**config.mk**
```make
export PLATFORM = asap7
export DESIGN_NAME = div_result_bcd
export DESIGN_NICKNAME = d
export VERILOG_FILES = /design/src/rtl/div_pkg.sv /design/src/rtl/bcd_dd_step.sv /design/src/rtl/div_result_bcd.sv
export SDC_FILE = /design/constraint.sdc
export NUM_CORES = 1
export LEC_CHECK = 0
export BUFFER_PORTS_ARGS = -buffer_cell BUFx4_ASAP7_75t_R
export CORE_MARGIN = 1
export CORE_UTILIZATION = 50
export CORNER = TC
export DETAILED_ROUTE_END_ITERATION = 8
export PLACE_DENSITY = 0.83
export SLEW_MARGIN = 20
export SYNTH_ARGS = -nofsm -noshare
export SYNTH_HDL_FRONTEND = slang
export SYNTH_SLANG_ARGS = --single-unit
export TNS_END_PERCENT = 20
```
**constraint.sdc**
```tcl
# times in ps, capacitances in fF
create_clock -name clk -period 330 [get_ports clk]
set_input_delay 49.5 -clock clk [delete_from_list [all_inputs] [get_ports clk]]
set_output_delay 49.5 -clock clk [all_outputs]
set_load 5 [all_outputs]
```
**src/rtl/div_pkg.sv**
```systemverilog
// Shared constants and types for the divider result BCD converter.
// The DIV_BCD_SIGNED_EN build option is handled in div_result_bcd.
package div_pkg;

    localparam int DIV_W          = 10;
    localparam int DIV_BCD_DIGITS = 4;

    typedef enum logic [1:0] {
        IDLE   = 2'd0,
        CONV_Q = 2'd1,
        CONV_R = 2'd2,
        DONE   = 2'd3
    } div_state_t;

    typedef logic [4*DIV_BCD_DIGITS-1:0] bcd_t;

    // Constant-evaluable 10^n, used to size-check the BCD result width.
    function automatic longint unsigned pow10(input int n);
        longint unsigned p;
        p = 64'd1;
        for (int i = 0; i < n; i++) begin
            p = p * 64'd10;
        end
        return p;
    endfunction

endpackage

```
**src/rtl/bcd_dd_step.sv**
```systemverilog
// One double-dabble step: add 3 to every digit >= 5, then shift left taking in one binary bit.
module bcd_dd_step #(
    parameter int DIGITS = 4
) (
    input  logic [4*DIGITS-1:0] acc,
    input  logic                bit_in,
    output logic [4*DIGITS-1:0] acc_shifted
);

    logic [4*DIGITS-1:0] acc_corr;

    // Corrections happen before the shift, so no carry ever crosses a digit.
    generate
        for (genvar gi = 0; gi < DIGITS; gi++) begin : g_digit
            logic [3:0] digit;
            assign digit = acc[4*gi +: 4];
            assign acc_corr[4*gi +: 4] = (digit >= 4'd5) ? digit + 4'd3 : digit;
        end
    endgenerate

    assign acc_shifted = (4*DIGITS)'({acc_corr, bit_in});

endmodule

```
**src/rtl/div_result_bcd.sv**
```systemverilog
// Sequential double-dabble converter for divider quotient/remainder, quotient first.
// Build option: define DIV_BCD_SIGNED_EN to treat inputs as two's complement with sign flags.
module div_result_bcd
    import div_pkg::*;
#(
    parameter int WIDTH  = DIV_W,
    parameter int DIGITS = DIV_BCD_DIGITS
) (
    input  logic                clk,
    input  logic                rst_n,
    input  logic                in_valid,
    output logic                in_ready,
    input  logic [WIDTH-1:0]    quo_in,
    input  logic [WIDTH-1:0]    rem_in,
    output logic                out_valid,
    input  logic                out_ready,
    output logic [4*DIGITS-1:0] quo_bcd,
    output logic [4*DIGITS-1:0] rem_bcd,
    output logic                quo_neg,
    output logic                rem_neg
);

    localparam int BW = 4 * DIGITS;
    localparam int CW = $clog2(WIDTH + 1);
    localparam longint unsigned MAX_BIN = (64'd1 << WIDTH) - 64'd1;

    generate
        if (pow10(DIGITS) <= MAX_BIN) begin : g_digits_too_small
            $error("div_result_bcd: DIGITS=%0d cannot hold %0d-bit values", DIGITS, WIDTH);
        end
    endgenerate

    div_state_t        state_reg, state_next;
    logic [CW-1:0]     cnt_reg, cnt_next;
    logic [WIDTH-1:0]  quo_sh_reg, quo_sh_next;
    logic [WIDTH-1:0]  rem_sh_reg, rem_sh_next;
    logic [BW-1:0]     acc_reg, acc_next;
    logic [BW-1:0]     quo_hold_reg, quo_hold_next;
    logic [BW-1:0]     quo_bcd_reg, quo_bcd_next;
    logic [BW-1:0]     rem_bcd_reg, rem_bcd_next;
    logic              out_valid_reg, out_valid_next;
    logic              quo_sgn_reg, quo_sgn_next;
    logic              rem_sgn_reg, rem_sgn_next;
    logic              quo_neg_reg, quo_neg_next;
    logic              rem_neg_reg, rem_neg_next;

    logic [WIDTH-1:0]  quo_mag, rem_mag;
    logic              quo_sgn, rem_sgn;
    logic              step_bit;
    logic [BW-1:0]     acc_step;
    logic              last_step;

`ifdef DIV_BCD_SIGNED_EN
    // Two's-complement magnitude; the most negative value maps to its unsigned magnitude.
    assign quo_sgn = quo_in[WIDTH-1];
    assign rem_sgn = rem_in[WIDTH-1];
    assign quo_mag = quo_sgn ? (~quo_in + WIDTH'(1)) : quo_in;
    assign rem_mag = rem_sgn ? (~rem_in + WIDTH'(1)) : rem_in;
`else
    assign quo_sgn = 1'b0;
    assign rem_sgn = 1'b0;
    assign quo_mag = quo_in;
    assign rem_mag = rem_in;
`endif

    assign in_ready  = (state_reg == IDLE) && rst_n;
    assign step_bit  = (state_reg == CONV_R) ? rem_sh_reg[WIDTH-1] : quo_sh_reg[WIDTH-1];
    assign last_step = (cnt_reg == CW'(WIDTH - 1));

    bcd_dd_step #(
        .DIGITS (DIGITS)
    ) u_step (
        .acc         (acc_reg),
        .bit_in      (step_bit),
        .acc_shifted (acc_step)
    );

    always_comb begin
        state_next     = state_reg;
        cnt_next       = cnt_reg;
        quo_sh_next    = quo_sh_reg;
        rem_sh_next    = rem_sh_reg;
        acc_next       = acc_reg;
        quo_hold_next  = quo_hold_reg;
        quo_bcd_next   = quo_bcd_reg;
        rem_bcd_next   = rem_bcd_reg;
        out_valid_next = out_valid_reg;
        quo_sgn_next   = quo_sgn_reg;
        rem_sgn_next   = rem_sgn_reg;
        quo_neg_next   = quo_neg_reg;
        rem_neg_next   = rem_neg_reg;

        case (state_reg)
            IDLE: begin
                if (in_valid && in_ready) begin
                    quo_sh_next  = quo_mag;
                    rem_sh_next  = rem_mag;
                    quo_sgn_next = quo_sgn;
                    rem_sgn_next = rem_sgn;
                    acc_next     = '0;
                    cnt_next     = '0;
                    state_next   = CONV_Q;
                end
            end
            CONV_Q: begin
                quo_sh_next = {quo_sh_reg[WIDTH-2:0], 1'b0};
                if (last_step) begin
                    quo_hold_next = acc_step;
                    acc_next      = '0;
                    cnt_next      = '0;
                    state_next    = CONV_R;
                end else begin
                    acc_next = acc_step;
                    cnt_next = cnt_reg + CW'(1);
                end
            end
            CONV_R: begin
                rem_sh_next = {rem_sh_reg[WIDTH-2:0], 1'b0};
                if (last_step) begin
                    // Both results and their signs become visible on the same edge.
                    quo_bcd_next   = quo_hold_reg;
                    rem_bcd_next   = acc_step;
                    quo_neg_next   = quo_sgn_reg;
                    rem_neg_next   = rem_sgn_reg;
                    out_valid_next = 1'b1;
                    acc_next       = '0;
                    cnt_next       = '0;
                    state_next     = DONE;
                end else begin
                    acc_next = acc_step;
                    cnt_next = cnt_reg + CW'(1);
                end
            end
            DONE: begin
                if (out_ready) begin
                    out_valid_next = 1'b0;
                    state_next     = IDLE;
                end
            end
            default: begin
                state_next = IDLE;
            end
        endcase
    end

    always_ff @(posedge clk) begin
        if (!rst_n) begin
            state_reg     <= IDLE;
            cnt_reg       <= '0;
            quo_sh_reg    <= '0;
            rem_sh_reg    <= '0;
            acc_reg       <= '0;
            quo_hold_reg  <= '0;
            quo_bcd_reg   <= '0;
            rem_bcd_reg   <= '0;
            out_valid_reg <= 1'b0;
            quo_sgn_reg   <= 1'b0;
            rem_sgn_reg   <= 1'b0;
            quo_neg_reg   <= 1'b0;
            rem_neg_reg   <= 1'b0;
        end else begin
            state_reg     <= state_next;
            cnt_reg       <= cnt_next;
            quo_sh_reg    <= quo_sh_next;
            rem_sh_reg    <= rem_sh_next;
            acc_reg       <= acc_next;
            quo_hold_reg  <= quo_hold_next;
            quo_bcd_reg   <= quo_bcd_next;
            rem_bcd_reg   <= rem_bcd_next;
            out_valid_reg <= out_valid_next;
            quo_sgn_reg   <= quo_sgn_next;
            rem_sgn_reg   <= rem_sgn_next;
            quo_neg_reg   <= quo_neg_next;
            rem_neg_reg   <= rem_neg_next;
        end
    end

    assign out_valid = out_valid_reg;
    assign quo_bcd   = quo_bcd_reg;
    assign rem_bcd   = rem_bcd_reg;
    assign quo_neg   = quo_neg_reg;
    assign rem_neg   = rem_neg_reg;

endmodule
```
**asap7_excerpts/config.mk**
```make
# Excerpt of asap7/config.mk
# The design's config.mk overrides what is set with ?=.
export DONT_USE_CELLS          = *x1p*_ASAP7* *xp*_ASAP7*
export DONT_USE_CELLS          += SDF* ICG*
export IO_PLACER_H             ?= M4
export IO_PLACER_V             ?= M5
export PLACE_DENSITY ?= 0.60
export MIN_ROUTING_LAYER       ?= M2
export MIN_CLK_ROUTING_LAYER   ?= M4
export MAX_ROUTING_LAYER       ?= M7
```
**asap7_excerpts/tech.lef**
```lef
# Excerpt of asap7/lef/asap7_tech_1x_201209.lef
LAYER M1
  TYPE ROUTING ;
  DIRECTION VERTICAL ;
  PITCH 0.036 ;
  WIDTH 0.018 ;
END M1
LAYER M2
  TYPE ROUTING ;
  DIRECTION HORIZONTAL ;
  WIDTH 0.018 ;
  PITCH 0.045 0.036 ;
END M2
LAYER M3
  TYPE ROUTING ;
  DIRECTION VERTICAL ;
  PITCH 0.036 ;
  WIDTH 0.018 ;
END M3
LAYER M4
  TYPE ROUTING ;
  DIRECTION HORIZONTAL ;
  PITCH 0.048 ;
  WIDTH 0.024 ;
END M4
LAYER M5
  TYPE ROUTING ;
  DIRECTION VERTICAL ;
  PITCH 0.048 ;
  WIDTH 0.024 ;
END M5
LAYER M6
  TYPE ROUTING ;
  DIRECTION HORIZONTAL ;
  PITCH 0.064 ;
  WIDTH 0.032 ;
END M6
LAYER M7
  TYPE ROUTING ;
  DIRECTION VERTICAL ;
  PITCH 0.064 ;
  WIDTH 0.032 ;
  TYPE ROUTING ;
  DIRECTION VERTICAL ;
END M7
# Excerpt of asap7/lef/asap7sc7p5t_28_R_1x_220121a.lef
SITE asap7sc7p5t
  CLASS CORE ;
  SIZE 0.054 BY 0.270 ;
END asap7sc7p5t
```
**asap7_excerpts/setRC.tcl**
```tcl
# Excerpt of asap7/setRC.tcl
# kohm/um and fF/um, for estimates until the routed wires are extracted.
set_layer_rc -layer M2 -resistance 4.62311E-02 -capacitance 1.84542E-01
set_layer_rc -layer M3 -resistance 3.63251E-02 -capacitance 1.53955E-01
set_layer_rc -layer M4 -resistance 2.03083E-02 -capacitance 1.89434E-01
set_layer_rc -layer M5 -resistance 1.93005E-02 -capacitance 1.71593E-01
set_layer_rc -layer M6 -resistance 1.18619E-02 -capacitance 1.76146E-01
set_layer_rc -layer M7 -resistance 1.25311E-02 -capacitance 1.47030E-01
set_wire_rc -signal -resistance 3.23151E-02 -capacitance 1.73323E-01
set_wire_rc -clock -resistance 5.13971E-02 -capacitance 1.44549E-01
```
**asap7_excerpts/cells.lib**
```liberty
/* Excerpt of the cell library that the flow read, with its values unchanged. Cells: for some kinds
   of gate, the type with the most total area after synthesis of run 1. Some cells of the worst
   setup path after layout of run 1 are included. Some of that path's arcs have their delay table,
   with only the index points near the path's slews and loads. The other tables are samples, cut to
   their first index points. Units and nominal conditions, the same in each file, are given once.
   Other cells, attributes and tables are omitted. */
/* asap7/lib/NLDM/asap7sc7p5t_AO_RVT_TT_nldm_211120.lib.gz */
library (asap7sc7p5t_AO_RVT_TT_nldm_211120) {
  delay_model : table_lookup;
  capacitive_load_unit (1,ff);
  leakage_power_unit : "1pW";
  time_unit : "1ps";
  voltage_unit : "1V";
  nom_temperature : 25;
  nom_voltage : 0.7;
  operating_conditions (PVT_0P7V_25C) {
    process : 1;
    temperature : 25;
    voltage : 0.7;
  }
  cell (AO21x1_ASAP7_75t_R) {
    area : 0.08748;
    leakage_power () {
      value : 121.333;
    }
    pin (Y) {
      direction : output;
      function : "(A1 * A2) + (B)";
    }
    pin (A1) {
      direction : input;
      capacitance : 0.556025;
      rise_capacitance : 0.556025;
      fall_capacitance : 0.547479;
    }
    pin (A2) {
      direction : input;
      capacitance : 0.57002;
      rise_capacitance : 0.57002;
      fall_capacitance : 0.56961;
    }
    pin (B) {
      direction : input;
      capacitance : 0.570737;
      rise_capacitance : 0.56451;
      fall_capacitance : 0.570737;
    }
  }
}
/* asap7/lib/NLDM/asap7sc7p5t_INVBUF_RVT_TT_nldm_220122.lib.gz */
library (asap7sc7p5t_INVBUF_RVT_TT_nldm_211120) {
  lu_table_template (delay_template_7x7_x1) {
    variable_1 : input_net_transition;
    variable_2 : total_output_net_capacitance;
  }
  cell (BUFx3_ASAP7_75t_R) {
    area : 0.08748;
    pin (Y) {
      direction : output;
      function : "A";
      timing () {
        related_pin : "A";
        timing_sense : positive_unate;
        timing_type : combinational;
        cell_rise (delay_template_7x7_x1) {
          index_1 ("20, 40");
          index_2 ("11.52, 23.04, 46.08");
          values ( \
            "34.7612, 50.1283, 80.6707", \
            "40.228, 55.5787, 85.9752" \
          );
        }
      }
    }
    pin (A) {
      direction : input;
      capacitance : 0.62959;
      rise_capacitance : 0.62959;
      fall_capacitance : 0.629566;
    }
  }
  cell (BUFx4_ASAP7_75t_R) {
    area : 0.10206;
    pin (Y) {
      direction : output;
      function : "A";
      timing () {
        related_pin : "A";
        timing_sense : positive_unate;
        timing_type : combinational;
        cell_rise (delay_template_7x7_x1) {
          index_1 ("5, 10, 20");
          index_2 ("2.88, 5.76");
          values ( \
            "23.7587, 27.5835", \
            "25.4088, 29.4016", \
            "28.9771, 32.7854" \
          );
        }
      }
    }
    pin (A) {
      direction : input;
      capacitance : 0.538751;
      rise_capacitance : 0.538751;
      fall_capacitance : 0.538594;
    }
  }
  cell (INVx1_ASAP7_75t_R) {
    area : 0.04374;
    leakage_power () {
      value : 51.1588;
    }
    pin (Y) {
      direction : output;
      function : "!A";
    }
    pin (A) {
      direction : input;
      capacitance : 0.619928;
      rise_capacitance : 0.619928;
      fall_capacitance : 0.619647;
    }
  }
}
/* asap7/lib/NLDM/asap7sc7p5t_OA_RVT_TT_nldm_211120.lib.gz */
library (asap7sc7p5t_OA_RVT_TT_nldm_211120) {
  cell (OA211x2_ASAP7_75t_R) {
    area : 0.11664;
    leakage_power () {
      value : 158.446;
    }
    pin (Y) {
      direction : output;
      function : "(A1 * B * C) + (A2 * B * C)";
    }
    pin (A1) {
      direction : input;
      capacitance : 0.488092;
      rise_capacitance : 0.483123;
      fall_capacitance : 0.488092;
    }
    pin (A2) {
      direction : input;
      capacitance : 0.516908;
      rise_capacitance : 0.516651;
      fall_capacitance : 0.516908;
    }
    pin (B) {
      direction : input;
      capacitance : 0.393812;
      rise_capacitance : 0.393812;
      fall_capacitance : 0.387549;
    }
    pin (C) {
      direction : input;
      capacitance : 0.404454;
      rise_capacitance : 0.404454;
      fall_capacitance : 0.395856;
    }
  }
}
/* asap7/lib/NLDM/asap7sc7p5t_SEQ_RVT_TT_nldm_220123.lib */
library (asap7sc7p5t_SEQ_RVT_TT_nldm_220123) {
  lu_table_template (delay_template_7x7) {
    variable_1 : input_net_transition;
    variable_2 : total_output_net_capacitance;
  }
  power_lut_template (passive_power_template_7x1) {
    variable_1 : input_transition_time;
  }
  cell (DFFHQNx1_ASAP7_75t_R) {
    area : 0.2916;
    leakage_power () {
      value : 229.737;
    }
    pin (QN) {
      direction : output;
      function : "IQN";
      timing () {
        related_pin : "CLK";
        timing_sense : non_unate;
        timing_type : rising_edge;
        cell_rise (delay_template_7x7) {
          index_1 ("20, 40");
          index_2 ("1.44, 2.88");
          values ( \
            "56.7494, 64.6866", \
            "62.1524, 70.0953" \
          );
        }
      }
    }
    pin (CLK) {
      direction : input;
      capacitance : 0.474736;
      rise_capacitance : 0.474467;
      fall_capacitance : 0.474736;
      internal_power () {
        when : "(!D * !QN)";
        fall_power (passive_power_template_7x1) {
          index_1 ("5, 10");
          values ( \
            "0.573837, 0.570405" \
          );
        }
      }
    }
    pin (D) {
      direction : input;
      capacitance : 0.558822;
      rise_capacitance : 0.558822;
      fall_capacitance : 0.555706;
    }
    ff (IQN,IQNN) {
      clocked_on : "CLK";
      next_state : "!D";
    }
  }
}
/* asap7/lib/NLDM/asap7sc7p5t_SIMPLE_RVT_TT_nldm_211120.lib.gz */
library (asap7sc7p5t_SIMPLE_RVT_TT_nldm_211120) {
  lu_table_template (delay_template_7x7_x1) {
    variable_1 : input_net_transition;
    variable_2 : total_output_net_capacitance;
  }
  cell (AND3x1_ASAP7_75t_R) {
    area : 0.08748;
    pin (Y) {
      direction : output;
      function : "(A * B * C)";
      timing () {
        related_pin : "B";
        timing_sense : positive_unate;
        timing_type : combinational;
        cell_rise (delay_template_7x7_x1) {
          index_1 ("40, 80");
          index_2 ("0.72, 1.44, 2.88");
          values ( \
            "30.2558, 34.1009, 40.6426", \
            "36.0929, 39.9638, 46.6283" \
          );
        }
      }
    }
    pin (A) {
      direction : input;
      capacitance : 0.589755;
      rise_capacitance : 0.589102;
      fall_capacitance : 0.589755;
    }
    pin (B) {
      direction : input;
      capacitance : 0.553015;
      rise_capacitance : 0.553015;
      fall_capacitance : 0.541101;
    }
    pin (C) {
      direction : input;
      capacitance : 0.55229;
      rise_capacitance : 0.55229;
      fall_capacitance : 0.539277;
    }
  }
  cell (NAND2x1_ASAP7_75t_R) {
    area : 0.08748;
    leakage_power () {
      value : 91.2355;
    }
    pin (Y) {
      direction : output;
      function : "(!A) + (!B)";
    }
    pin (A) {
      direction : input;
      capacitance : 0.990183;
      rise_capacitance : 0.990183;
      fall_capacitance : 0.953971;
    }
    pin (B) {
      direction : input;
      capacitance : 0.990331;
      rise_capacitance : 0.988843;
      fall_capacitance : 0.990331;
    }
  }
}
```
; Word-level counts from Yosys, hierarchy flattened
; Cells that the tools add are included.
[classes]
order_cmp = 4
mux = 23
n_eq_ne = 8
n_addsub = 5
reduce_logical = 15
[ops]
columns = operator, count
row1 = $pmux 10 s2, 2
row2 = $mux 16, 2
row3 = $pmux 16 s2, 1
row4 = $mux 10, 2
row5 = $mux 4, 5
row6 = $ge 4x3->1 const B, 4
row7 = $add 4x2->4 const B, 3
row8 = $reduce_and 2->1, 5
row9 = $mux 2, 4
row10 = $pmux 2 s4, 1
row11 = $pmux 4 s2, 1
row12 = $reduce_bool 2->1, 4
row13 = $ne 2x2->1 const B, 3
row14 = $add 4x1->4 const B, 1
row15 = $eq 2x2->1 const B, 2
row16 = $eq 4x4->1 const B, 1
row17 = $reduce_and 4->1, 1
row18 = $add 3x2->3 const B, 1
row19 = $mux 1, 3
row20 = $mux 3, 1
row21 = $reduce_and 3->1, 1
row22 = $eq 2x1->1 const B, 1
row23 = $logic_and 1x1->1, 2
row24 = $logic_not 2->1, 1
row25 = other kinds (3), 3
[totals]
input_bits = 24
ff_bits = 91
elab_cells = 64
output_inout_bits = 36

; Logic depth before layout (Yosys ltp)
; Gate-level depths: netlist of run 1.
[logic_depth]
ltp_word = 5
ltp_mapped = 7
depth_no_buf = 4

; Hierarchy
; Synthesis of run 1 repeated with hierarchy kept, for this count alone.
[hier_totals]
hier_cells = 514
area_unflattened_um2 = 62.446
[modules_own_cells]
columns = module, instances, cells_per_inst, seq_area_each_um2, area_each_um2
row1 = div_result_bcd, 1, 465, 26.536, 57.708
row2 = bcd_dd_step, 1, 49, 0.000, 4.738

; Least setup slack after synthesis of run 1
; Ideal clock, no wire load.
[synth_timing]
path_kind = reg2reg
startpoint = register cnt_reg[0]
endpoint = register quo_hold_reg[14]
path_stages_with_launch = 7
setup_ps = 6.8
arrival_time_ps = 233.5
path_slack_ps = 89.7
synth_period_minus_slack_ps = 240.3
required_ps = 323.2
n_path_buf = 2
cell_sequence = DFFHQNx1 > INVx1 > AND4x1 > BUFx3 > NAND2x1 > BUFx2 > OA211x2
[synth_between]
elab_chain_len = 2
[synth_rtl]
columns = element, line_no
row1 = from (decl), div_result_bcd.sv:34  ; logic [CW-1:0] cnt_reg, cnt_next;
row2 = from (signal assigned), div_result_bcd.sv:163  ; cnt_reg <= cnt_next;
row3 = $eq 4x4->1, div_result_bcd.sv:68  ; assign last_step = (cnt_reg == CW'(WIDTH - 1));
row4 = $reduce_and 2->1 (no line), n/a
row5 = to (signal assigned), div_result_bcd.sv:167  ; quo_hold_reg <= quo_hold_next;
row6 = to (decl), div_result_bcd.sv:38  ; logic [BW-1:0] quo_hold_reg, quo_hold_next;
; Every way passes these cells.
; A chain may end at the register's enable or synchronous reset.

; Worst setup path after layout of run 1
[layout_timing]
startpoint = register state_reg[1]
endpoint = output port in_ready
[layout_between]
elab_chain_len = 2
[layout_rtl]
columns = element, line_no
row1 = from (decl), div_result_bcd.sv:33  ; div_state_t state_reg, state_next;
row2 = from (signal assigned), div_result_bcd.sv:162  ; state_reg <= state_next;
row3 = $logic_not 2->1, div_result_bcd.sv:66  ; assign in_ready = (state_reg == IDLE) && rst_n;
row4 = $logic_and 1x1->1, div_result_bcd.sv:66
row5 = to (decl), div_result_bcd.sv:12  ; output logic in_ready,
; Every way passes these cells.

; Use of the excerpt's cells after synthesis of run 1
[synth_cells_by_type]
columns = lib_cell, count, area_um2
row1 = DFFHQNx1, 91, 26.536
row2 = OA211x2, 80, 9.331
row3 = AO21x1, 53, 4.636
row4 = INVx1, 85, 3.718
row5 = NAND2x1, 33, 2.887
row6 = AND3x1, 25, 2.187
row7 = BUFx3, 10, 0.875
row8 = other types (19), 158, 14.770
row9 = total, 535, 64.939

; Slew, load and delay along the final worst setup path of run 1
; Loads are pin plus wire capacitance. Wire resistance can move a delay away from a plain table lookup.
[layout_path_start]
path_kind = reg2out
launch_clock_arrival_ps = 64.8
[layout_arcs]
columns = lib_cell, arc, edge_in_out, wire_delay_in_ps, input_transition_ps, fanout, load_fF, cell_delay_ps
row1 = DFFHQNx1, CLK->QN, rise->rise, 0.0, 27.2, 2, 1.90, 61.2
row2 = BUFx3, A->Y, rise->rise, 0.1, 29.0, 24, 19.03, 45.1
row3 = AND3x1, B->Y, rise->rise, 4.2, 65.5, 1, 0.75, 34.1
row4 = BUFx4, A->Y, rise->rise, 0.1, 14.6, 1, 5.38, 30.1
[layout_path_end]
arrival_time_ps = 240.5
required_ps = 280.5
path_slack_ps = 40.0

==> reports/metrics.yaml, run 1 <==
logic_synthesis:
  async_flop_share: 0
  synth_area_um2: 64.94
  ys_warn_count: 1
  synth.distinct_cells: 26
  synthTopCellsByArea: "DFFHQNx1 (41%), OA211x2 (14%), AO21x1 (7.1%)"
  synth_top_cell_by_area: "DFFHQNx1"
  ys_ff_latch: 91
  ys_seq_area_frac: 0.4086
  netlist.area_leader.share: 0.4086
  synth.avg_cell_area_um2: 0.1214
  synthFlopType: "DFFHQNx1"
  netlist_instances: 535
finish:
  n_antenna_cell: 0
  final_core_util: 0.5800
  final_net_count: 595
  areaGrowthSynthToFinish_pct: 12.12
  layout-drive-gt1-share: 0.3767
  n_fill_cell: 630
  final_area_um2: 72.81
  final_cell_mix: "DFFHQNx1 (91), INVx1 (85), OA211x2 (80), BUFx4 (66), AO21x1 (53)"
  mostFrequentLayoutCell: "DFFHQNx1"
critical_path:
  r2r_end: "quo_hold_reg[0]"
  reg2reg_slack_ps: 40
  slowest_stage: "DFFHQNx1"
  slowest_delay_ps: 61
  reg2reg_depth: 5
  worstSetupEndpointType: "output pin"
  path_cells: "BUFx3, AND3x1, BUFx4"
  cp_max_fo: 24
  critical_path_arrival_ps: 241
  r2r_start: "cnt_reg[0]"
  critPathKind: "reg2out"
  critPathLaunchType: "register"
  crit_required_ps: 281
global_route:
  grt_start_max_net_pins: 60
  grt-ovfl-total: 0
  grt_use_total: 0.08169
  grt_pass1_wl_um: 1945
  grt_pass1_vias: 4373
clocking:
  root_buffer: "BUFx4"
  postCtsHoldBufs: 0
  htreeDepth: 3
  worstSkewPairLatency_ps: 66
  postCtsSetupRepairBufs: 0
  clkTransAtPathRegs_ps: 27
  clock_path_buffers: 2
  cts_resized: 0
  cts_buffers: 9
  cts_sinks: 91
  cts_tree: "built"
floorplanning:
  io_pins: 60
  row_count: 41
  die_w_um: 13.40
  coreArea_um2: 125.5
  initial_core_util: 0.5173
  die-area_um2: 179.5
  die_y_um: 13.40
place:
  portBuffers: 57
  gp_congestion: 0.5395
  hpwl_um: 827.5
  place_area_um2: 70.68
drt:
  wl_per_cell_um: 1.777
  vias: 4688
  via_per_inst: 7.125
  final_antenna_net_count: 0
  firstDrtPassIters: 4
  drt-total-wl_um: 1169
  drt_iter0_drc: 160
  drc: 0
outcome:
  status: "completed"
power_and_ir_drop:
  leakage_nw: 74.97
  p_per_area_mw_per_mm2: 8626
  irDropWorstVdd_v: 0.003449
timing:
  rsz0062_at_grt: "no"
  hold_viol: 0
  fin_crit_sh: 0.8788
  drv_slew: 0
  tightestPinTransition_ps: 148.9
  final.setup_skew_ps: 4.402
  max_slew_margin: 0.5347
  fin_crit_ps: 290.0
  tns_ps: 0
  fmax_ghz: 3.448
  setup_viol: 0
hold_path:
  min_to: "state_reg[1]"
  hold_path.class: "in2reg"
  hold_path_startpoint: "out_ready"
  holdPathStages: 3
flow_run:
  max-cap-violations: 0
==> worst max-delay path by stage <==
stage	from	endpoint
4_1_cts	state_reg[1]	in_ready
6_report	state_reg[1]	in_ready
3_5_place_dp	cnt_reg[0]	quo_hold_reg[0]
2_1_floorplan	cnt_reg[0]	quo_hold_reg[14]
3_3_place_gp	cnt_reg[0]	quo_hold_reg[0]
5_1_grt	state_reg[1]	in_ready
==> metal layers <==
metal,routed length [um],up-vias,global-route usage,part of all wire
M7,0,-,0,0
M6,0,0,0,0
M5,52,0,0.03447,0.044
M4,89,59,0.01872,0.076
M3,563,251,0.1595,0.48
M2,464,2500,0.1874,0.40
M1,-,1878,-,-
==> cell type report <==
cell class	instances	area, um^2	area share
sequential	91	26.54	0.3644
tie	2	0.08748	0.001201
clock inverter	3	0.2916	0.004005
timing repair buffer	66	6.663	0.09151
clock buffer	13	1.837	0.02523
inverter	87	3.835	0.05266
multi-input combinational	314	31.17	0.4281
tap	82	2.391	0.03284
==> cell families after synthesis <==
group / count (synthesis) / share of synthesized area
buf+inv: 129 / 0.1107
xor+xnor: 4 / 0.009879
other cells: 1 / 0.0006736
simple gates: 137 / 0.1881
flops: 91 / 0.4086
compound gates: 173 / 0.2820
==> critical path: cells and delay by family, from the launching register on <==
family	cells	cell delay, ps
buffers and inverters	2	75
DFF	1	61
and+or+nand+nor	1	34
==> Yosys cell counts (all sizes together), types with 2 or more instances <==
master  number
DFFHQN      91
INV         87
OA211       80
AO21        53
BUF         42
NAND2       34
AND3        25
OR3         25
OA21        22
NOR2        20
AND2        16
AOI21       10
OR2         10
AO32         6
AND4         5
XNOR2        3
OAI21        2
==> power breakdown <==
| group | internal (W) | switching, W |
|---|---|---|
| logic | 0.0000279 | 0.0000322 |
| registers | 0.000334 | 0.00000579 |
| clock network | 0.000113 | 0.000115 |
| total | 0.000475 | 0.000153 |
==> metrics by stage <==
| stage | total power (W) | hold WS (ps) | cells | worst slack [ps] |
|---|---|---|---|---|
| floorplan | 0.0004047 | 65.17 | 536 | 89.70 |
| global placement | 0.0004128 | 75.57 | 642 | 53.92 |
| detailed placement | 0.0004136 | 75.57 | 642 | 49.17 |
| CTS | 0.0006302 | 16.80 | 658 | 39.22 |
| global route | 0.0006446 | 13.72 | 658 | 28.32 |
| finish | 0.0006281 | 18.79 | 658 | 39.98 |
Note: power is estimated with default switching activity, not from simulation.
==> run 2, diff against run 1 <==
--- a/config.mk
+++ b/config.mk
@@ -6,6 +6,7 @@
 export NUM_CORES = 1
 export LEC_CHECK = 0
 export BUFFER_PORTS_ARGS = -buffer_cell BUFx4_ASAP7_75t_R
+export CAP_MARGIN = 0
 export CORE_MARGIN = 1
 export CORE_UTILIZATION = 50
 export CORNER = TC
==> constraint.sdc (replaced) <==
# times in ps, capacitances in fF
create_clock -name clk -period 330 [get_ports clk]
set_input_delay 82.5 -clock clk [delete_from_list [all_inputs] [get_ports clk]]
set_output_delay 82.5 -clock clk [all_outputs]
set_load 5 [all_outputs]
==> run 2 against run 1 <==
Net effect:
- cell area up 0.46%
- non-clock buffer count grew 4
- sequential power barely moved
- sequential share of layout area shrank 0.17 points
- register-to-register slack better by 17 ps
- critical path depth is the same
- hold slack better by 33 ps
- maximum frequency decreased by 8.9%
- setup slack worse by 28 ps
- cell count rose by 0.61%
==> reports/metrics.yaml, run 2 (synthesis gave the netlist of run 1 again) <==
drt:
  wl_m2_um: 454  # -2.2%
  m3WireLength_um: 563  # unchanged
  m4WireLength_um: 85  # -4.5%
  drt-total-wl_um: 1158  # -0.94%
  wl_per_cell_um: 1.749  # -1.5%
  firstDrtPassIters: 4  # unchanged
  drt_iter0_drc: 179  # +12%
  via_per_inst: 6.970  # -2.2%
  final_antenna_net_count: 0  # unchanged
  vias: 4614  # -1.6%
  drc: 0  # unchanged
power_and_ir_drop:
  leakage_nw: 75.61  # +0.85%
  irDropWorstVdd_v: 0.002968  # -14%
  p_per_area_mw_per_mm2: 8488  # -1.6%
critical_path:
  cp_max_fo: 24  # unchanged
  crit_required_ps: 248  # -33 ps
  critPathLaunchType: "register"
  crit_start: "state_reg[1]"
  crit_cells: 3  # unchanged
  path_cells: "BUFx4f, AND3x1, BUFx4"
  reg2reg_slack_ps: 57  # +17 ps
  slowest_delay_ps: 64  # +3 ps
  reg2reg_depth: 5  # unchanged
  crit_family: "buffers and inverters"
  r2r_end: "quo_bcd[1]"
  critical_path_arrival_ps: 236  # -5 ps
  worstSetupEndpointType: "output pin"
  slowest_stage: "DFFHQNx1"
  crit_buf_inv: 2  # unchanged
  critPathKind: "reg2out"
  crit_path_end: "in_ready"
  r2r_start: "cnt_reg[3]"
hold_path:
  hold_path.class: "in2reg"
global_route:
  grt_use_total: 0.07924  # -0.002446
  grt-ovfl-total: 0  # unchanged
  grt_start_max_net_pins: 48  # -20%
  grt_pass1_vias: 4242  # -3.0%
  grt_pass1_wl_um: 1877  # -3.5%
timing:
  tightestPinTransition_ps: 127.5  # -21.39 ps
  fmax_ghz: 3.141  # -8.9%
  rsz0062_at_grt: "no"
  max_slew_margin: 0.6016  # +0.06686
  fin_crit_ps: 318.4  # +28.35 ps
  hold_viol: 0  # unchanged
  timing.final.ws_setup_ps: 11.63  # -28.35 ps
  drv_slew: 0  # unchanged
  final.setup_skew_ps: 4.457  # +0.05507 ps
  tns_ps: 0  # unchanged
  fin_crit_sh: 0.9648  # +0.08592
  setup_viol: 0  # unchanged
floorplanning:
  die_w_um: 13.40  # unchanged
  row_count: 41  # unchanged
  initial_core_util: 0.5173  # unchanged
  coreArea_um2: 125.5  # unchanged
  die-area_um2: 179.5  # unchanged
  io_pins: 60  # unchanged
  die_y_um: 13.40  # unchanged
clocking:
  clkTransAtPathRegs_ps: 28  # about the same
  root_buffer: "BUFx4"
  worstSkewPairLatency_ps: 65  # about the same
  cts_tree: "built"
  clock_path_buffers: 2  # unchanged
  cts_sinks: 91  # unchanged
  htreeDepth: 3  # unchanged
  cts_buffers: 9  # unchanged
place:
  gp_congestion: 0.5551  # +2.9%
  pre_cts_ws_ps: 56.94  # +7.775 ps
  hpwl_um: 812.3  # -1.8%
  portBuffers: 57  # unchanged
  dp.cells: 646  # +0.62%
finish:
  final_cell_mix: "DFFHQNx1 (91), INVx1 (85), OA211x2 (80), BUFx4 (66), AO21x1 (53)"
  final_net_count: 599  # +0.67%
  mostFrequentLayoutCell: "DFFHQNx1"
  n_antenna_cell: 0  # unchanged
  stdcell_count: 662  # +0.61%
  final_core_util: 0.5827  # +0.002672
  layout-drive-gt1-share: 0.3810  # +0.004298
  areaGrowthSynthToFinish_pct: 12.64
outcome:
  status: "completed"
flow_run:
  max-cap-violations: 0  # unchanged
==> run 2: cell types whose count changed in the layout (fill, tap and decap cells not counted), sizes merged <==
cell | before | now
BUF | 79 | 83
==> run 2: through the flow <==
stage / area (um^2) / power [W] / hold WS (ps)
CTS: 73.12 / 0.0006214 / 50.21
detailed placement: 71.09 / 0.0004149 / 75.33
global placement: 71.09 / 0.0004141 / 75.48
finish: 73.15 / 0.0006209 / 51.83
global route: 73.15 / 0.0006346 / 48.45
floorplan: 64.98 / 0.0004047 / 72.39
==> run 2: timing repair <==
action	CTS	global route
setup buffers	0	0
hold buffers	0	0
resized for setup	0	1
setup endpoints to repair	0	1
==> run 2: worst register-to-register path, delay by kind of cell (launching register included) <==
kind / cells / stage delay [ps]
AO/OA/AOI/OAI: 2 / 53
buffers and inverters: 2 / 68
flip-flops: 1 / 71
AND/OR/NAND/NOR: 1 / 70
==> run 2: worst min path at each step <==
stage                           startpoint          endpoint  cells past startpoint
after floorplan                 cnt_reg[3]        cnt_reg[3]                      2
after global placement    quo_hold_reg[12]  quo_hold_reg[12]                      2
after detailed placement  quo_hold_reg[12]  quo_hold_reg[12]                      2
after CTS                            rst_n     quo_sh_reg[0]                      2
after global routing             out_ready      state_reg[1]                      3
final                            out_ready      state_reg[1]                      3
==> run 2: report_power, final <==
group	internal [W]	switching, W	leakage, nW
Sequential	0.000334	0.00000600	20.0
Combinational	0.0000289	0.0000322	52.9
Clock	0.000105	0.000115	2.66
Total	0.000468	0.000153	75.6
==> run 2: per-layer routing <==
| metal | track usage | vias up | share of wire |
|---|---|---|---|
| M7 | 0 | - | 0 |
| M6 | 0 | 0 | 0.0026 |
| M5 | 0.03563 | 2 | 0.044 |
| M4 | 0.01650 | 59 | 0.073 |
| M3 | 0.1517 | 233 | 0.49 |
| M2 | 0.1851 | 2434 | 0.39 |
| M1 | - | 1886 | - |
==> run 2: area by class of cell <==
cell class              instances  area, um^2
fillers                       628       52.39
multi-input cells             314       31.17
flip-flops and latches         91       26.54
repair buffers                 70       7.100
inverters                      87       3.835
well taps                      82       2.391
clock buffers                  13       1.735
clock inverters                 3      0.2916
tie cells                       2     0.08748
==> run 3, diff against run 2 <==
--- a/config.mk
+++ b/config.mk
@@ -10,6 +10,7 @@
 export CORE_MARGIN = 1
 export CORE_UTILIZATION = 50
 export CORNER = TC
+export CTS_BUF_LIST = BUFx16f_ASAP7_75t_R
 export DETAILED_ROUTE_END_ITERATION = 8
 export PLACE_DENSITY = 0.83
 export SLEW_MARGIN = 20
==> run 3 against run 2 <==
Net effect:
- sequential share of layout area shrank 0.66 points
- cell count is the same
- clock power grew 51%
- maximum frequency grew 6.2%
- cell area grew 1.9%
- hold slack gained 23 ps
- total power grew 19%
- die area is the same
- clock-buffer cell count shrank 4
- first-iteration DRC count shrank 20%
- critical path type unchanged
==> reports/metrics.yaml, run 3 (synthesis gave the netlist of run 1 again) <==
outcome:
  status: "completed"
finish:
  n_antenna_cell: 0  # unchanged
  layout-drive-gt1-share: 0.3810  # unchanged
  stdcell_count: 662  # unchanged
  mostFrequentLayoutCell: "DFFHQNx1"
  areaGrowthSynthToFinish_pct: 14.73
  final_net_count: 599  # unchanged
  final_cell_mix: "DFFHQNx1 (91), INVx1 (85), OA211x2 (80), BUFx4 (57), AO21x1 (53)"
timing:
  hold_viol: 0  # unchanged
  final.setup_skew_ps: 4.044  # -0.4129 ps
  rsz0062_at_grt: "no"
  fin_crit_ps: 299.8  # -18.61 ps
  timing.final.ws_setup_ps: 30.24  # +18.61 ps
  tns_ps: 0  # unchanged
  fin_crit_sh: 0.9084  # -0.05640
  tightestPinTransition_ps: 128.0  # +0.5145 ps
  fmax_ghz: 3.336  # +6.2%
  max_slew_margin: 0.6000  # -0.001608
  setup_viol: 0  # unchanged
  drv_slew: 0  # unchanged
power_and_ir_drop:
  irDropWorstVdd_v: 0.004733  # +59%
  power.internal_w: 0.0005640  # +21%
  p_comb_frac: 0.083  # -0.016
  p_per_area_mw_per_mm2: 9923  # +17%
  seq_power_share: 0.468  # -0.079
  leakage_nw: 78.05  # +3.2%
  p_switching_w: 0.0001752  # +15%
  power_switching_share: 0.2369  # -0.009266
  clockPowerShare: 0.449  # +0.095
critical_path:
  slowest_stage: "DFFHQNx1"
  slowest_delay_ps: 57  # -7 ps
  crit_family: "buffers and inverters"
  cp_max_fo: 24  # unchanged
  r2r_start: "cnt_reg[3]"
  critPathKind: "reg2out"
  r2r_end: "quo_bcd[1]"
  crit_required_ps: 248  # about the same
  reg2reg_slack_ps: 59  # +2 ps
  crit_buf_inv: 2  # unchanged
  critPathLaunchType: "register"
  reg2reg_depth: 5  # unchanged
  worstSetupEndpointType: "output pin"
  critical_path_arrival_ps: 217  # -19 ps
  path_cells: "BUFx3, AND3x1, BUFx4"
global_route:
  grt_start_max_net_pins: 48  # unchanged
  top_usage_layer: "M2"
  grt_pass1_vias: 4286  # +1.0%
  grt_use_m2: 0.1843  # -0.0007803
  grt-ovfl-total: 0  # unchanged
  use_m3: 0.1545  # +0.002743
  grt_pass1_wl_um: 1902  # +1.3%
  grt_util_m4: 0.01850  # +0.002006
  grt_use_total: 0.08007  # +0.0008282
clocking:
  root_buffer: "BUFx16f"
  clkTransAtPathRegs_ps: 12  # -16 ps
  cts_tree: "built"
  htreeDepth: 3  # unchanged
  cts_sinks: 91  # unchanged
  cts_resized: 0  # unchanged
  clock_path_buffers: 2  # unchanged
  postCtsSetupRepairBufs: 0  # unchanged
  worstSkewPairLatency_ps: 48  # -17 ps
  postCtsHoldBufs: 0  # unchanged
  cts_buffers: 9  # unchanged
hold_path:
  hold_path_startpoint: "rst_n"
  hold_path.class: "in2reg"
  holdPathStages: 2  # -1
  min_to: "quo_sh_reg[0]"
place:
  pre_cts_ws_ps: 56.94  # unchanged
  portBuffers: 57  # unchanged
  hpwl_um: 812.3  # unchanged
  dp.cells: 646  # unchanged
  gp_congestion: 0.5551  # unchanged
drt:
  final_antenna_net_count: 0  # unchanged
  firstDrtPassIters: 4  # unchanged
  drt_iter0_drc: 144  # -20%
  m3WireLength_um: 566  # +0.53%
  wl_m2_um: 450  # -0.88%
  via_per_inst: 7.036  # +0.95%
  wl_per_cell_um: 1.770  # +1.2%
  vias: 4658  # +0.95%
  m4WireLength_um: 99  # +16%
  drt-total-wl_um: 1172  # +1.2%
  drc: 0  # unchanged
floorplanning:
  row_count: 41  # unchanged
  io_pins: 60  # unchanged
  coreArea_um2: 125.5  # unchanged
  die_y_um: 13.40  # unchanged
  die-area_um2: 179.5  # unchanged
  die_w_um: 13.40  # unchanged
  initial_core_util: 0.5173  # unchanged
flow_run:
  max-cap-violations: 0  # unchanged
==> run 3: changes by cell type in the layout (fill, tap and decap cells not counted), sizes merged <==
cell / delta
INV: +4
BUF: -4
==> run 3: through the flow <==
stage / util / cell area (um^2) / hold WS (ps) / power (W)
2_1_floorplan: - / 64.98 / 72.39 / 0.0004047
3_3_place_gp: 0.5663 / 71.09 / 75.48 / 0.0004141
3_5_place_dp: 0.5663 / 71.09 / 75.33 / 0.0004149
4_1_cts: 0.5935 / 74.50 / 72.45 / 0.0007395
5_1_grt: 0.5935 / 74.50 / 72.75 / 0.0007526
6_report: 0.5935 / 74.50 / 74.53 / 0.0007393
==> run 3: worst max-delay path by stage <==
| stage | from | to | slack, ps | depth (start not counted) |
|---|---|---|---|---|
| 2_1_floorplan | state_reg[1] | in_ready | 69 | 4 |
| 3_3_place_gp | rst_n | acc_reg[9] | 61 | 5 |
| 3_5_place_dp | rst_n | acc_reg[8] | 57 | 5 |
| 4_1_cts | state_reg[1] | in_ready | 31 | 3 |
| 5_1_grt | state_reg[1] | in_ready | 23 | 3 |
| 6_report | state_reg[1] | in_ready | 30 | 3 |
==> run 3: worst register-to-register path, stage by stage (launching register included) <==
cell and delay, ps:
DFFHQNx1 67, INVx1 16, AND4x1 70, BUFx3 52
AO21x1 25, OA211x2 26
==> run 3: per-layer routing <==
metal  up-vias  share of wire
M3         254           0.48
M2        2461           0.38
M4          57          0.084
M6           0              0
M1        1886              -
M7           -              0
M5           0          0.047
==> run 3: power groups by stage <==
| stage | Sequential [W] | Clock (W) | Combinational (W) |
|---|---|---|---|
| after global placement | 0.000354 | 0 | 0.0000602 |
| after CTS | 0.000346 | 0.000332 | 0.0000611 |
| after detailed placement | 0.000354 | 0 | 0.0000609 |
| final | 0.000346 | 0.000332 | 0.0000612 |
| after global routing | 0.000346 | 0.000343 | 0.0000641 |
| after floorplan | 0.000353 | 0 | 0.0000513 |
==> run 3: cell type report <==
| cell class | count | area, um^2 |
|---|---|---|
| clock buffers | 9 | 2.887 |
| repair buffers | 70 | 7.071 |
| clock inverters | 7 | 0.5249 |
| tie cells | 2 | 0.08748 |
| fillers | 623 | 51.03 |
| multi-input cells | 314 | 31.17 |
| inverters | 87 | 3.835 |
| well taps | 82 | 2.391 |
| flip-flops and latches | 91 | 26.54 |
